### config.mk
export PLATFORM = ihp-sg13g2
export DESIGN_NAME = skew_deskew_bank
export DESIGN_NICKNAME = d
export VERILOG_FILES = /design/src/rtl/skew_deskew_bank_pkg.sv /design/src/rtl/skew_deskew_bank_lane.sv /design/src/rtl/skew_deskew_bank.sv
export SDC_FILE = /design/constraint.sdc
export NUM_CORES = 1
export LEC_CHECK = 0
export BUFFER_PORTS_ARGS = -buffer_cell sg13g2_buf_4
export CAP_MARGIN = 40
export CELL_PAD_IN_SITES_DETAIL_PLACEMENT = 1
export CELL_PAD_IN_SITES_GLOBAL_PLACEMENT = 2
export CORE_MARGIN = 18
export CORE_UTILIZATION = 43
export DETAILED_ROUTE_END_ITERATION = 6
export PLACE_DENSITY = 0.93
export REMOVE_ABC_BUFFERS = 1
export SYNTH_ARGS = -nofsm -noshare
export SYNTH_HDL_FRONTEND = slang
export SYNTH_HIERARCHICAL = 1
export SYNTH_SLANG_ARGS = --single-unit
### constraint.sdc
create_clock -name i_clk -period 1.2 [get_ports i_clk]
set_input_delay 0.12 -clock i_clk [delete_from_list [all_inputs] [get_ports i_clk]]
set_output_delay 0.12 -clock i_clk [all_outputs]
set_load 0.02 [all_outputs]
### src/rtl/skew_deskew_bank_pkg.sv
// Shared types for the skew/deskew bank in front of and behind the MM array.
// Lane tap selection lives here so both array edges agree on lane ordering.
package skew_deskew_bank_pkg;

    localparam int SCALAR_W  = 8;
    localparam int DEF_LANES = 4;

    typedef logic [SCALAR_W-1:0] Scalar;

    typedef enum logic {
        SKEW_MODE   = 1'b0,
        DESKEW_MODE = 1'b1
    } SkewMode_e;

    typedef Scalar LaneVec_t [DEF_LANES];

    // Stage index feeding lane output: delay D(i) taps stage D(i)-1.
    function automatic int lane_tap(
        input SkewMode_e mode,
        input int        lane,
        input int        lanes
    );
        return (mode == SKEW_MODE) ? lane : (lanes - 1 - lane);
    endfunction

endpackage

### src/rtl/skew_deskew_bank_lane.sv
// One lane of the skew bank: a fixed-depth {valid, data} chain with a
// selectable output tap and an any-valid flag for the bank empty reduction.
module skew_lane
    import skew_deskew_bank_pkg::*;
#(
    parameter int DEPTH  = DEF_LANES,
    parameter int DATA_W = SCALAR_W,
    parameter int TAP_W  = 2
) (
    input  logic              i_clk,
    input  logic              i_rst,
    input  logic              i_en,
    input  logic              i_valid,
    input  logic [DATA_W-1:0] i_data,
    input  logic [TAP_W-1:0]  i_tap,
    output logic              o_valid,
    output logic [DATA_W-1:0] o_data,
    output logic              o_any
);

    logic [DEPTH-1:0]  r_valid;
    logic [DATA_W-1:0] r_data [DEPTH];

    always_ff @(posedge i_clk) begin
        if (i_rst) begin
            r_valid <= '0;
            for (int k = 0; k < DEPTH; k++) begin
                r_data[k] <= '0;
            end
        end else if (i_en) begin
            r_valid[0] <= i_valid;
            r_data[0]  <= i_valid ? i_data : '0;
            for (int k = 1; k < DEPTH; k++) begin
                r_valid[k] <= r_valid[k-1];
                r_data[k]  <= r_data[k-1];
            end
        end
    end

    // Invalid stages already hold zero, so the tap needs no extra masking.
    always_comb begin
        o_valid = 1'b0;
        o_data  = '0;
        for (int k = 0; k < DEPTH; k++) begin
            if (TAP_W'(k) == i_tap) begin
                o_valid = r_valid[k];
                o_data  = r_data[k];
            end
        end
    end

    assign o_any = |r_valid;

endmodule

### src/rtl/skew_deskew_bank.sv
// Multi-lane skew/deskew shifter between operand buffers and the MM array
// edge; mode may only change while the whole bank is drained.
module skew_deskew_bank
    import skew_deskew_bank_pkg::*;
#(
    parameter int LANES  = DEF_LANES,
    parameter int DATA_W = SCALAR_W
) (
    input  logic                    i_clk,
    input  logic                    i_rst,
    input  logic                    i_en,
    input  logic                    i_in_valid,
    input  logic [LANES*DATA_W-1:0] i_in_data,
    input  logic                    i_mode_load,
    input  logic                    i_mode_in,
    output logic [LANES-1:0]        o_out_valid,
    output logic [LANES*DATA_W-1:0] o_out_data,
    output logic                    o_mode_q,
    output logic                    o_empty,
    output logic                    o_mode_err
);

    localparam int TAP_W = (LANES > 1) ? $clog2(LANES) : 1;

    SkewMode_e        r_mode;
    logic             r_mode_err;
    logic [LANES-1:0] w_any;
    logic             w_empty;
    logic [TAP_W-1:0] w_tap [LANES];

    always_comb begin
        for (int i = 0; i < LANES; i++) begin
            w_tap[i] = TAP_W'(lane_tap(r_mode, i, LANES));
        end
    end

    for (genvar g = 0; g < LANES; g++) begin : g_lane
        skew_lane #(
            .DEPTH  (LANES),
            .DATA_W (DATA_W),
            .TAP_W  (TAP_W)
        ) u_lane (
            .i_clk   (i_clk),
            .i_rst   (i_rst),
            .i_en    (i_en),
            .i_valid (i_in_valid),
            .i_data  (i_in_data[g*DATA_W +: DATA_W]),
            .i_tap   (w_tap[g]),
            .o_valid (o_out_valid[g]),
            .o_data  (o_out_data[g*DATA_W +: DATA_W]),
            .o_any   (w_any[g])
        );
    end

    assign w_empty = ~|w_any;

    // Mode switches ignore en: a drained bank may be retargeted while stalled.
    always_ff @(posedge i_clk) begin
        if (i_rst) begin
            r_mode     <= SKEW_MODE;
            r_mode_err <= 1'b0;
        end else begin
            r_mode_err <= i_mode_load & ~w_empty;
            if (i_mode_load && w_empty) begin
                r_mode <= SkewMode_e'(i_mode_in);
            end
        end
    end

    assign o_mode_q   = r_mode;
    assign o_empty    = w_empty;
    assign o_mode_err = r_mode_err;

endmodule

; ---- Word level (Yosys, flattened, before mapping)
; Memory sizes are Yosys's and may differ from the RTL's.
; Cells that the tools add are included.
[op_classes]
n_bitwise = 17
n_mux = 61
eq_ne = 12
n_reduce_logical = 7
[ops]
columns = cell, count
row1 = $mux 8, 36
row2 = $mux 1, 21
row3 = $eq 2x2->1 const A, 8
row4 = $or 1x1->1, 16
row5 = $reduce_or 16->1, 1
row6 = $eq 1x2->1 const A, 4
row7 = $logic_not 2->1, 4
row8 = $mux 2, 4
row9 = $and 1x1->1, 1
row10 = $logic_and 1x1->1, 1
row11 = $logic_not 1->1, 1
[word_totals]
word_cells = 107
regBits = 18
input_bits = 38
ramBits = 128
output_inout_bits = 39
mem_count = 4
[memory_table]
columns = memory, depth, width, rd, rd_ports_with_merged_regs, wr, line_no
row1 = g_lane[0].u_lane.r_data, 4, 8, 4, 0, 4, skew_deskew_bank_lane.sv:22  ; logic [DATA_W-1:0] r_data [DEPTH];
row2 = g_lane[1].u_lane.r_data, 4, 8, 4, 0, 4, skew_deskew_bank_lane.sv:22
row3 = g_lane[2].u_lane.r_data, 4, 8, 4, 0, 4, skew_deskew_bank_lane.sv:22
row4 = g_lane[3].u_lane.r_data, 4, 8, 4, 0, 4, skew_deskew_bank_lane.sv:22

; ---- Logic depth before layout (Yosys ltp)
; Gate-level depths: netlist (run 1).
[depth]
word_depth = 6
ltp_mapped = 4
depth_no_buf = 4

; ---- Modules after synthesis
; Netlist (run 1), hierarchy kept.
[modules_own_cells]
columns = module, cells_per_inst, instances, seq_area_each_um2, area_per_inst_um2
row1 = skew_lane, 170, 4, 1763.6, 3469.1
row2 = skew_deskew_bank, 10, 1, 98.0, 177.8

; ---- Worst setup path before layout (run 1)
; No wires, ideal clock.
[synth_timing]
kind = flip-flop to flip-flop
start = register g_lane[2].u_lane.r_valid[2]
end = register r_mode (netlist: o_mode_q)
t_required_ns = 1.077
setup_time_ns = 0.123
path_stages_with_launch = 5
arrival_time_ns = 0.898
n_path_buf = 0
slack_ns = 0.180
path_cell_list = dfrbpq_1 or4_1 nor4_2 a21o_1 a21oi_1
[synth_via]
elab_chain_cells = 3
[synth_rtl]
columns = element, line_no
row1 = start: declaration, skew_deskew_bank_lane.sv:21  ; logic [DEPTH-1:0] r_valid;
row2 = start signal: indexed assignment, skew_deskew_bank_lane.sv:34  ; r_valid[k] <= r_valid[k-1];
row3 = $reduce_or 16->1, skew_deskew_bank.sv:55  ; assign w_empty = ~|w_any;
row4 = $logic_not 1->1, skew_deskew_bank.sv:55
row5 = named net o_empty, skew_deskew_bank.sv:19  ; output logic o_empty,
row6 = $logic_and 1x1->1, skew_deskew_bank.sv:64  ; if (i_mode_load && w_empty) begin
row7 = end signal: assignment, skew_deskew_bank.sv:65  ; r_mode <= SkewMode_e'(i_mode_in);
row8 = end: declaration, skew_deskew_bank.sv:25  ; SkewMode_e r_mode;
; The timed path passes the listed nets, and every way through them passes these cells.
; A chain may end at the register's enable or synchronous reset.

; ---- Worst setup path after layout (run 1)
[layout_timing]
start = register r_mode (netlist: o_mode_q)
end = output o_out_data[17]
[layout_via]
elab_chain_cells = 6
elab_cells_between_ends = 9
classes_between = 3 x eq/ne / 5 x mux / 1 x reduce/logical
[layout_rtl]
columns = element, line_no
row1 = $mux 2 *, skew_deskew_bank_pkg.sv:23  ; return (mode == SKEW_MODE) ? lane : (lanes - 1 - lane);
row2 = $logic_not 2->1, skew_deskew_bank_lane.sv:45  ; if (TAP_W'(k) == i_tap) begin
row3 = $mux 8 (3 in series), skew_deskew_bank_lane.sv:45
row4 = $mux 8 *, skew_deskew_bank_lane.sv:45
row5 = end: declaration, skew_deskew_bank.sv:17  ; output logic [LANES*DATA_W-1:0] o_out_data,
; Mark *: on every way between the ends. The rest lies on a longest branch, timed or not.

==> results of run 1 <==
## power by group
group | internal, mW | total [mW] | switching (mW)
Sequential | 6.71 | 6.75 | 0.0424
Clock | 3.98 | 5.76 | 1.77
Combinational | 0.576 | 0.974 | 0.398
Total | 11.3 | 13.5 | 2.21
## worst min-delay path, stage by stage
cell and delay, ps:
buf_4 90, buf_8 90, nand2_1 40, a21oi_1 50
## layout by cell type, fill, tap and decap left out
cell / synthesis / layout
tiehi: 5 / 146
nand2b_1: 144 / 144
a21oi_1: 145 / 144
dfrbpq_1: 146 / 140
nand2_1: 112 / 112
buf_1: 0 / 86
buf_4: 0 / 78
buf_8: 16 / 47
mux4_1: 36 / 36
dlygate4sd3_1: 0 / 36
nand3_1: 33 / 33
buf_16: 24 / 22
inv_1: 2 / 15
buf_2: 20 / 11
dfrbpq_2: 0 / 6
or4_1: 4 / 4
inv_4: 0 / 1
nor4_2: 1 / 1
nor3_1: 1 / 1
a21o_1: 1 / 1
a21oi_2: 0 / 1
## stage by stage
step	power [mW]	hold slack (ps)	TNS [ps]	std cells
6_report	13.5	63.2	-1070	1065
5_1_grt	13.9	62.4	-3640	1065
4_1_cts	13.5	53.6	-2370	1065
3_5_place_dp	7.61	294	0	953
3_3_place_gp	7.60	289	0	953
2_1_floorplan	7.25	173	-41730	771
## path summary, 6_finish.rpt
| path | from | endpoint | slack (ps) | depth (start not counted) |
|---|---|---|---|---|
| worst max register to register | g_lane[3].u_lane/r_valid[2] | o_mode_q | 90 | 6 |
| worst min-delay path | i_en | g_lane[3].u_lane/r_data[2][2] | 60 | 4 |
| worst max-delay path | o_mode_q | o_out_data[17] | -60 | 4 |
| worst min register to register | g_lane[2].u_lane/r_data[3][1] | g_lane[2].u_lane/r_data[3][1] | 300 | 2 |
## what timing repair did
| item | CTS | global route |
|---|---|---|
| gates resized for setup | 41 | 10 |
| setup endpoints to repair | 38 | 38 |
| endpoints found under the hold margin | 35 | 0 |
| pin swaps | 4 | 3 |
| hold buffers | 36 | 0 |
| setup buffers | 13 | 3 |
## flip-flops by register name, summed over array words and instances, names as in the netlist
signal and flops:
o_mode_err 1, g_lane.u_lane/r_data 128, g_lane.u_lane/r_valid 16, o_mode_q 1
## metal layers
layer	vias up	share of wire, %
Metal1	3114	-
Metal4	0	0.54
Metal2	2458	58
Metal3	18	41
Metal5	-	0
## cell usage after synthesis
library cell | count | share of area [%]
nor4_2 | 1 | 0.15
buf_16 | 24 | 7.7
nand2_1 | 112 | 5.8
mux4_1 | 36 | 9.8
tiehi | 5 | 0.26
nor3_1 | 1 | 0.065
nand3_1 | 33 | 2.1
buf_8 | 16 | 2.7
a21oi_1 | 145 | 9.4
nand2b_1 | 144 | 9.3
a21o_1 | 1 | 0.090
dfrbpq_1 | 146 | 51
or4_1 | 4 | 0.41
buf_2 | 20 | 1.3
inv_1 | 2 | 0.077
## cell families after synthesis
family | synth area share, %
flip-flops | 50.9
AO/OA/AOI/OAI | 9.45
other | 0.258
multiplexers | 9.76
buffers and inverters | 11.8
AND/OR/NAND/NOR | 17.8
## layout make-up
| class | instances | area (sq um) |
|---|---|---|
| Tie cell | 146 | 1060 |
| Inverter | 2 | 16.3 |
| Fill cell | 2024 | 14000 |
| Clock buffer | 49 | 1500 |
| Timing Repair Buffer | 231 | 3050 |
| Sequential cell | 146 | 7160 |
| Multi-Input combinational cell | 477 | 5210 |
| Clock inverter | 14 | 76.2 |
==> run summary, run 1 <==
The critical path contains buffers and inverters numbering 3 combined. Layer carrying the most global-route usage: Metal2. The number of placed I/O pins is 77.

The worst hold path belongs to the class input pin to flip-flop. For this design the ratio of total power to cell area is 746 mW/mm^2. The critical path required time is 1080 ps. STA classifies the critical path endpoint as an output port. CTS placed an instance of buf_8 at the clock tree root.

CTS saw 146 sinks. The worst setup skew after layout is 7.77 ps. The tools report the post-placement cell area as 0.0154 sq mm.

At the pin with the least slew margin, the transition time is 225 ps. The DRC marker count from the first detailed-route iteration was 207; the worst slack at placement was 100 ps. Setup repair after global routing could not meet its margin everywhere. Entering global routing, the biggest net connects 17 pins. For the global route total overflow, the log shows 0. The Metal2 demand-to-capacity share in global routing is 18.8%.

Clock latency on the worst-skew pair, taken at its later pin, is 370 ps. The global routing usage on Metal3 came out at 10.8%. Dividing the detail-routed wire length by the instance count gives 23.5 um. The run gives 0.0321 sq mm as the area of the core. The largest single stage delay on the critical path is 240 ps. By instance count, the cell type seen most on the critical path is buf_4.

The die is 217 um wide. The final count of hold timing violations came out at 0. The leakage power was 909 nW; the per-cell via count in the routed design was 5.25. For the count of synthesis-stage warnings from yosys, the log shows 7. Walking the worst path, the cells encountered are buf_8 -> buf_4 -> mux4_1 -> buf_4.

The die area is 0.0470 sq mm. The initial utilization of the core area, before any placement, comes to 43.8%. IR analysis of the VDD net gives a maximum drop of 9860 uV. TritonCTS built the clock tree.

The final reports fail on fanout limit, setup timing. The global-route Metal4 utilization is 0%, and the maximum clock frequency is 791 MHz. The repair_antennas step left the layout with diodes totalling 0. Detailed placement ended at an HPWL of 17900 um. At the end of routability-driven placement, the weighted congestion stood at 0.491. The count of input and output buffers is 76, and the mean cell area of the mapped netlist is 20.4 sq um. In the final design database the tool counted 1091 nets. The wire length after detailed routing was 25000 um; the H-tree level count was 5. The number of global-route vias before repair came out at 6225. After synthesis the netlist holds a flip-flop and latch count of 146. The max-slew headroom at the worst pin was 91.0%. Fraction of layout instances using a drive strength above 1: 15.7%. The wire length of the first global-routing pass was 40300 um; the row count was 47.

Metal4 wire length: 136 um. Counting I/O delays and the setup requirement, the final critical path takes 1260 ps. The count of cell types in the netlist was 15. The number of antenna violations at the first check in global routing was 0. The data arrival at the endpoint of the critical path came out at 1140 ps. For this run, the detailed router's first-pass iteration total came to 4.

The die is 217 um tall. For the number of max-slew violations in the final report, the log shows 0. The flow ran to the end, but the final reports show violations.

In the finished design, the share of the clock period the worst path needs comes to 105%. The Metal2 layer wirelength in the final routing is 14500 um. Summing over every cut layer, the via total after detailed routing is 5590.

The number of tap instances was 0. The register area share after synthesis is 50.9%, and the finished layout cell area is 0.0181 sq mm. The clock transition at the registers of the reported paths works out to 20 ps.

Cell with the biggest individual delay on the critical path: mux4_1. Setup violations remaining at the end of the flow were counted as 34. The total clock buffers created by CTS was 49. The setup path with the least slack is of type flip-flop to output port. The global-route usage over all layers is 7.19%. The critical path's top delay family is buffers and inverters. After detailed routing, the number of remaining DRC violations is 0. The slack of the critical path is -64.1 ps, and the worst-path maximum fanout is 8. The clock tree buffer depth was 3; the utilization after layout was 56.4%.

Final antenna-violating net count: 0. After detailed routing, the Metal3 layer carries 10300 um of wire. The max-fanout violation count is 1. From synthesis to final layout, the design area changed by 28.6%. Startpoint kind of the worst setup timing path: a flip-flop.

The run gives 0.0141 sq mm as the summed instance area of the synthesized netlist. After technology mapping, the gate count stands at 690. Across the run, the number of max-cap violations was 0.
(Power assumes the default switching activity.)
==> inputs of run 2 (changes only) <==
==> constraint.sdc (replaced) <==
create_clock -name i_clk -period 1.4 [get_ports i_clk]
set_input_delay 0.14 -clock i_clk [delete_from_list [all_inputs] [get_ports i_clk]]
set_output_delay 0.14 -clock i_clk [all_outputs]
set_load 0.02 [all_outputs]
==> run summary, run 2 (synthesized netlist as in run 1, its figures left out) <==
The reported max-cap violation count is 0 (unchanged), and the H-tree level count is 5 (unchanged). The commonest non-fill, non-tap cell in the layout was tiehi (unchanged). The peak supply drop was 9220 uV (was 9860 uV). The clock network latency to the later pin of the worst-skew pair is 370 ps (about the same). The data arrival at the endpoint of the critical path came out at 1190 ps (was 1140 ps).

Clock net sink count: 146 (unchanged). The run gives 0 (unchanged) as the number of antenna cells inserted. The number of nets in the layout was 1083 (was 1091).

Source of the worst register-to-register timing path: g_lane[3].u_lane/r_valid[2] (unchanged). The max-fanout violation count was 1 (unchanged). The internal power contribution came out at 9.60 mW (was 11.3 mW). The tools report the number of max-slew violations in the final report as 0 (unchanged). The logs give 0 (unchanged) for the final antenna-violating net count and 0.0321 sq mm (unchanged) for the area of the core. The final critical delay including setup and external delays was 1330 ps. The tools report the half-perimeter wire length after placement as 18100 um (was 17900 um).

The row count came out at 47 (unchanged). The transition time at the pin with the least slew margin is 215 ps (was 225 ps). The fraction of power spent switching nets works out to 16.2% (was 16.4%).

The final count of hold timing violations is 0 (unchanged). Sequence of cells on the critical path: buf_4 -> buf_4 -> mux4_1 -> buf_4 (was buf_8 -> buf_4 -> mux4_1 -> buf_4). The worst setup skew after layout is 5.71 ps (was 7.77 ps). The tools report the global route total overflow as 0 (unchanged). The number of flip-flops under the largest register name is 128 (unchanged). The number of buffers and inverters on the critical path was 3 (unchanged); the number of global-route vias before repair was 6226 (was 6225). Relative contribution of sequential cells to total power: 50.5% (was 50.1%).

The leakage power was 918 nW (was 909 nW); the switching power was 1.86 mW (was 2.21 mW). The count of vias placed by the detailed router is 5603 (was 5590). The worst-path maximum fanout was 5 (was 8).

The cell area power density came out at 648 mW/mm^2 (was 746 mW/mm^2). Maximum clock frequency: 752 MHz. The wire length of the first global-routing pass was 40900 um (was 40300 um).

The DRC marker count from the first detailed-route iteration came out at 239 (was 207). Failing checks: fanout limit (was fanout limit, setup timing). The worst hold path startpoint was i_en (unchanged). The average wire per cell in the routed design is 23.7 um (was 23.5 um), and the number of setup violations in the final report is 0 (was 34). Top library cells by usage in the layout, fill and taps aside: tiehi, a21oi_1, dfrbpq_1 (was tiehi, nand2b_1, a21oi_1).

Of the available clock period, the critical path in the final layout requires 95.0%. Cell with the biggest individual delay on the critical path: mux4_1 (unchanged). The tools report the total iterations of the first detailed-routing run as 4 (unchanged).

The cell repeated most along the worst path was buf_4 (unchanged). Number of placed I/O pins: 77 (unchanged). The die area is 0.0470 sq mm (unchanged). The clock root buffer is buf_8 (unchanged). The worst hold margin is 13.2 ps (was 63.2 ps). Critical path's largest stage delay: 250 ps (was 240 ps).

The run gives 42.8% (was 42.7%) as the proportion of power drawn by the clock network. The die height came out at 217 um (unchanged). The run gives 0 (unchanged) as the number of tap instances. The initial core utilization was 43.8% (unchanged).

The launching element of the worst setup path is o_mode_q (unchanged). The tools report the total clock buffers created by CTS as 49 (unchanged). The utilization after layout was 55.2% (was 56.4%).

The fraction of layout instances using a drive strength above 1 was 14.3% (was 15.7%). Final setup TNS: 0 ps (was -1070 ps). The run gives 25000 um (about the same) as the wire length after detailed routing. The register containing the most flip-flops in the final layout was g_lane.u_lane/r_data (unchanged).

Regs by FF count: g_lane.u_lane/r_data: 128 flops, g_lane.u_lane/r_valid: 16 flops (unchanged). The count of input and output buffers works out to 76 (unchanged). The type of the worst setup path was flip-flop to output port (unchanged). The maximum number of pins on one net before global-route repair is 17 (unchanged), and the growth of design area from synthesis to finish is 25.9% (was 28.6%). The flow ran to the end, but the final reports show violations. The die boundary width came out at 217 um (unchanged).

The clock transition at the registers of the reported paths was 30 ps (was 20 ps). For the routability congestion estimate from global placement, the log shows 0.487 (was 0.491). Number of antenna violations at the first check in global routing: 0 (unchanged). The run gives 7.29% (was 7.19%) as the global-route usage over all layers.

The tools report the startpoint kind of the worst setup timing path as a flip-flop (unchanged). The max-slew headroom at the worst pin came out at 91.4% (was 91.0%). TritonCTS built the clock tree.

The kind of capture point of the worst setup path is an output port (unchanged). For the critical path required time, the log shows 1260 ps (was 1080 ps). The post-route DRC violation count came out at 0 (unchanged).

Class of the tightest hold or removal check: input pin to flip-flop (unchanged). The critical path's top delay family is buffers and inverters (unchanged). For the combinational power share, the log shows 6.7% (was 7.2%). The clock tree buffer depth was 3 (unchanged); the per-cell via count in the routed design was 5.30 (was 5.25).
run 2: worst paths after layout:
kind	to	slack (ps)	cells past startpoint
worst max-delay path	o_out_data[23]	70	4
worst min-delay path	g_lane[3].u_lane/r_data[0][5]	10	3
worst max register to register	o_mode_q	310	5
worst min register to register	g_lane[0].u_lane/r_data[3][7]	300	2
run 2: metal layers:
layer	vias up	GRT usage, %	routed length [um]
Metal1	3094	-	-
Metal2	2471	19.1	14600
Metal3	38	11.0	10300
Metal4	0	0	170
Metal5	-	0	0
run 2: area by class of cell:
cell class | instances | area (sq um)
Fill cell | 2063 | 14400
Sequential cell | 146 | 7150
Multi-Input combinational cell | 477 | 5210
Timing Repair Buffer | 223 | 2680
Clock buffer | 49 | 1500
Tie cell | 146 | 1060
Clock inverter | 14 | 76.2
Inverter | 2 | 16.3
run 2: stage by stage:
step	instances	area, sq um	worst slack (ps)	power, mW
2_1_floorplan	771	13400	-1240	6.21
3_3_place_gp	954	15400	186	6.50
3_5_place_dp	954	15400	172	6.52
4_1_cts	1055	17700	8.27	11.5
5_1_grt	1057	17700	-1.37	11.8
6_report	1057	17700	69.7	11.5
run 2: repair_timing:
item,CTS,global route
resized for setup,20,3
hold buffers,38,0
setup endpoints to repair,35,14
pin swaps,0,1
endpoints found under the hold margin,34,0
setup buffers,0,2
run 2: worst reg2reg max path, delay by kind of cell, from the launching register on:
family | cells | stage delay (ps)
buffers and inverters | 1 | 140
AO/OA/AOI/OAI | 1 | 110
AND/OR/NAND/NOR | 3 | 490
flip-flops | 1 | 200
run 2: power by group through the flow:
stage	Sequential (mW)	Combinational [mW]	Clock, mW
4_1_cts	5.79	0.758	4.99
2_1_floorplan	5.84	0.373	0
6_report	5.79	0.767	4.91
5_1_grt	5.79	0.835	5.20
3_5_place_dp	5.83	0.681	0
3_3_place_gp	5.83	0.670	0
==> inputs of run 3 (changes only) <==
--- a/config.mk
+++ b/config.mk
@@ -5,14 +5,15 @@
 export SDC_FILE = /design/constraint.sdc
 export NUM_CORES = 1
 export LEC_CHECK = 0
+export ABC_CLOCK_PERIOD_IN_PS = 1400
 export BUFFER_PORTS_ARGS = -buffer_cell sg13g2_buf_4
 export CAP_MARGIN = 40
-export CELL_PAD_IN_SITES_DETAIL_PLACEMENT = 1
-export CELL_PAD_IN_SITES_GLOBAL_PLACEMENT = 2
+export CELL_PAD_IN_SITES_DETAIL_PLACEMENT = 0
+export CELL_PAD_IN_SITES_GLOBAL_PLACEMENT = 1
 export CORE_MARGIN = 18
-export CORE_UTILIZATION = 43
+export CORE_UTILIZATION = 45
 export DETAILED_ROUTE_END_ITERATION = 6
-export PLACE_DENSITY = 0.93
+export PLACE_DENSITY = 0.86
 export REMOVE_ABC_BUFFERS = 1
 export SYNTH_ARGS = -nofsm -noshare
 export SYNTH_HDL_FRONTEND = slang
==> run summary, run 3 (synthesized netlist as in run 1, its figures left out) <==
The leakage power came out at 925 nW (was 918 nW). The tools report the maximum number of pins on one net before global-route repair as 17 (unchanged). For the Metal4 wire length, the log shows 131 um (was 170 um).

The average wire per cell in the routed design works out to 21.3 um (was 23.7 um). The die boundary width is 213 um (was 217 um), and the total clock buffers created by CTS is 49 (unchanged). The logs give 12000 uV (was 9220 uV) for the peak supply drop and 0.0453 sq mm (was 0.0470 sq mm) for the die area. Regs by FF count: g_lane.u_lane/r_data: 128 flops, g_lane.u_lane/r_valid: 16 flops (unchanged). For the total iterations of the first detailed-routing run, the log shows 4 (unchanged). The kind of capture point of the worst setup path is an output port (unchanged). The transition time at the pin with the least slew margin was 198 ps (was 215 ps); the number of flip-flops under the largest register name was 128 (unchanged). The register containing the most flip-flops in the final layout was g_lane.u_lane/r_data (unchanged). The commonest non-fill, non-tap cell in the layout is tiehi (unchanged). The number of nets in the layout is 1074 (was 1083), and the wire length of the first global-routing pass is 36000 um (was 40900 um).

The routability congestion estimate from global placement was 0.476 (was 0.487); the number of antenna violations at the first check in global routing was 0 (unchanged). The data arrival at the endpoint of the critical path was 1180 ps (was 1190 ps); the count of input and output buffers was 76 (unchanged). The cell area power density works out to 645 mW/mm^2 (was 648 mW/mm^2). The logs give 12100 um (was 14600 um) for the Metal2 layer wirelength in the final routing and 0 (unchanged) for the number of antenna cells inserted. The clock transition at the registers of the reported paths is 30 ps (about the same). The row count is 46 (was 47). The clock network latency to the later pin of the worst-skew pair was 370 ps (about the same); the count of vias placed by the detailed router was 5578 (was 5603). The worst slack at placement is 176 ps (was 172 ps), and the per-cell via count in the routed design is 5.32 (was 5.30). The DRC marker count from the first detailed-route iteration came out at 198 (was 239). The growth of design area from synthesis to finish works out to 26.2% (was 25.9%). The worst-path maximum fanout was 6 (was 5).

The startpoint kind of the worst setup timing path is a flip-flop (unchanged). The number of tap instances was 0 (unchanged). For the critical path required time, the log shows 1260 ps (about the same).

Type of the worst setup path: flip-flop to output port (unchanged). The number of placed I/O pins is 77 (unchanged), and the wire length on Metal3 is 10100 um (was 10300 um). The clock root buffer is buf_8 (unchanged).

Top library cells by usage in the layout, fill and taps aside: tiehi, a21oi_1, dfrbpq_1 (unchanged). The final antenna-violating net count is 0 (unchanged). The tools report the area of the core as 0.0306 sq mm (was 0.0321 sq mm). Initial core utilization: 45.9% (was 43.8%). Max-fanout violation count: 1 (unchanged). The fraction of layout instances using a drive strength above 1 was 14.6% (was 14.3%). The final count of hold timing violations is 0 (unchanged), and the reported max-cap violation count is 0 (unchanged).

The global route total overflow is 0 (unchanged), and the final setup TNS is 0 ps (unchanged). Failing checks: fanout limit (unchanged). The tools report the clock tree buffer depth as 3 (unchanged). Class of the tightest hold or removal check: input pin to flip-flop (unchanged). For the H-tree level count, the log shows 5 (unchanged).

Setup repair after global routing could not meet its margin everywhere. The tools report the number of max-slew violations in the final report as 0 (unchanged). The total power of the final layout came out at 11.4 mW (was 11.5 mW).

The logs give 16100 um (was 18100 um) for the half-perimeter wire length after placement and 22400 um (was 25000 um) for the wire length after detailed routing. Slack of the critical path: 77.2 ps (was 69.7 ps). For the clock net sink count, the log shows 146 (unchanged).

The logs give 756 MHz (was 752 MHz) for the maximum clock frequency and 0 (unchanged) for the post-route DRC violation count. For the global-route usage over all layers, the log shows 6.78% (was 7.29%). The number of global-route vias before repair is 5795 (was 6226), and the number of setup violations in the final report is 0 (unchanged). The worst setup skew after layout was 4.50 ps (was 5.71 ps); the die height was 213 um (was 217 um). TritonCTS built the clock tree. The flow ran to the end, but the final reports show violations.

The final critical delay including setup and external delays was 1320 ps (was 1330 ps). The final period utilization came out at 94.5% (was 95.0%). The run gives 92.1% (was 91.4%) as the max-slew headroom at the worst pin.
==> run 3: changes by cell type in the layout (fill, tap and decap cells not counted) <==
cell,change
buf_1,-10
buf_16,+2
buf_2,-1
buf_4,-3
buf_8,+4
dlygate4sd3_1,-1
==> run 3: worst max-delay path, stage by stage, from the launching register on <==
cell	delay [ps]
dfrbpq_2	220
inv_4	60
buf_16	90
buf_16	70
mux4_1	270
buf_8	110
==> run 3: layout make-up <==
type / count / area (sq um)
Fill cell: 1604 / 12900
Sequential cell: 146 / 7150
Multi-Input combinational cell: 477 / 5210
Timing Repair Buffer: 214 / 2720
Clock buffer: 49 / 1500
Tie cell: 146 / 1060
Clock inverter: 14 / 76.2
Inverter: 2 / 16.3
==> run 3: power breakdown <==
group | internal [mW] | total (mW) | switching [mW]
sequential | 5.75 | 5.79 | 0.0386
clock | 3.41 | 4.88 | 1.47
combinational | 0.455 | 0.772 | 0.317
total | 9.62 | 11.4 | 1.83
==> run 3: routing by layer <==
metal	vias up	global-route usage, %	share of wire, %
Metal1	3063	-	-
Metal2	2485	16.8	54
Metal3	30	11.0	45
Metal4	0	0	0.59
Metal5	-	0	0
==> run 3: final timing paths <==
kind                                               startpoint  slack, ps                       endpoint  cells after the start
worst min register to register  g_lane[1].u_lane/r_data[2][2]        300  g_lane[1].u_lane/r_data[3][2]                      2
worst min-delay path                               i_in_valid         20  g_lane[1].u_lane/r_data[0][2]                      3
worst max register to register    g_lane[0].u_lane/r_valid[2]        270                       o_mode_q                      5
worst max-delay path                                 o_mode_q         80                 o_out_data[14]                      5
==> run 3: metrics by stage <==
step	util, %	hold WS (ps)	instances	area (sq um)
2_1_floorplan	-	193	771	13400
3_3_place_gp	50.1	291	945	15300
3_5_place_dp	50.1	296	945	15300
4_1_cts	57.4	16.7	1045	17600
5_1_grt	57.9	34.8	1048	17700
6_report	57.9	23.1	1048	17700
==> run 3: repair_timing <==
item,in CTS,in global routing
setup buffers,0,3
gates resized for setup,14,18
pin swaps,0,1
hold endpoints to repair,34,0
endpoints found under the setup margin,33,35
hold buffers,37,0
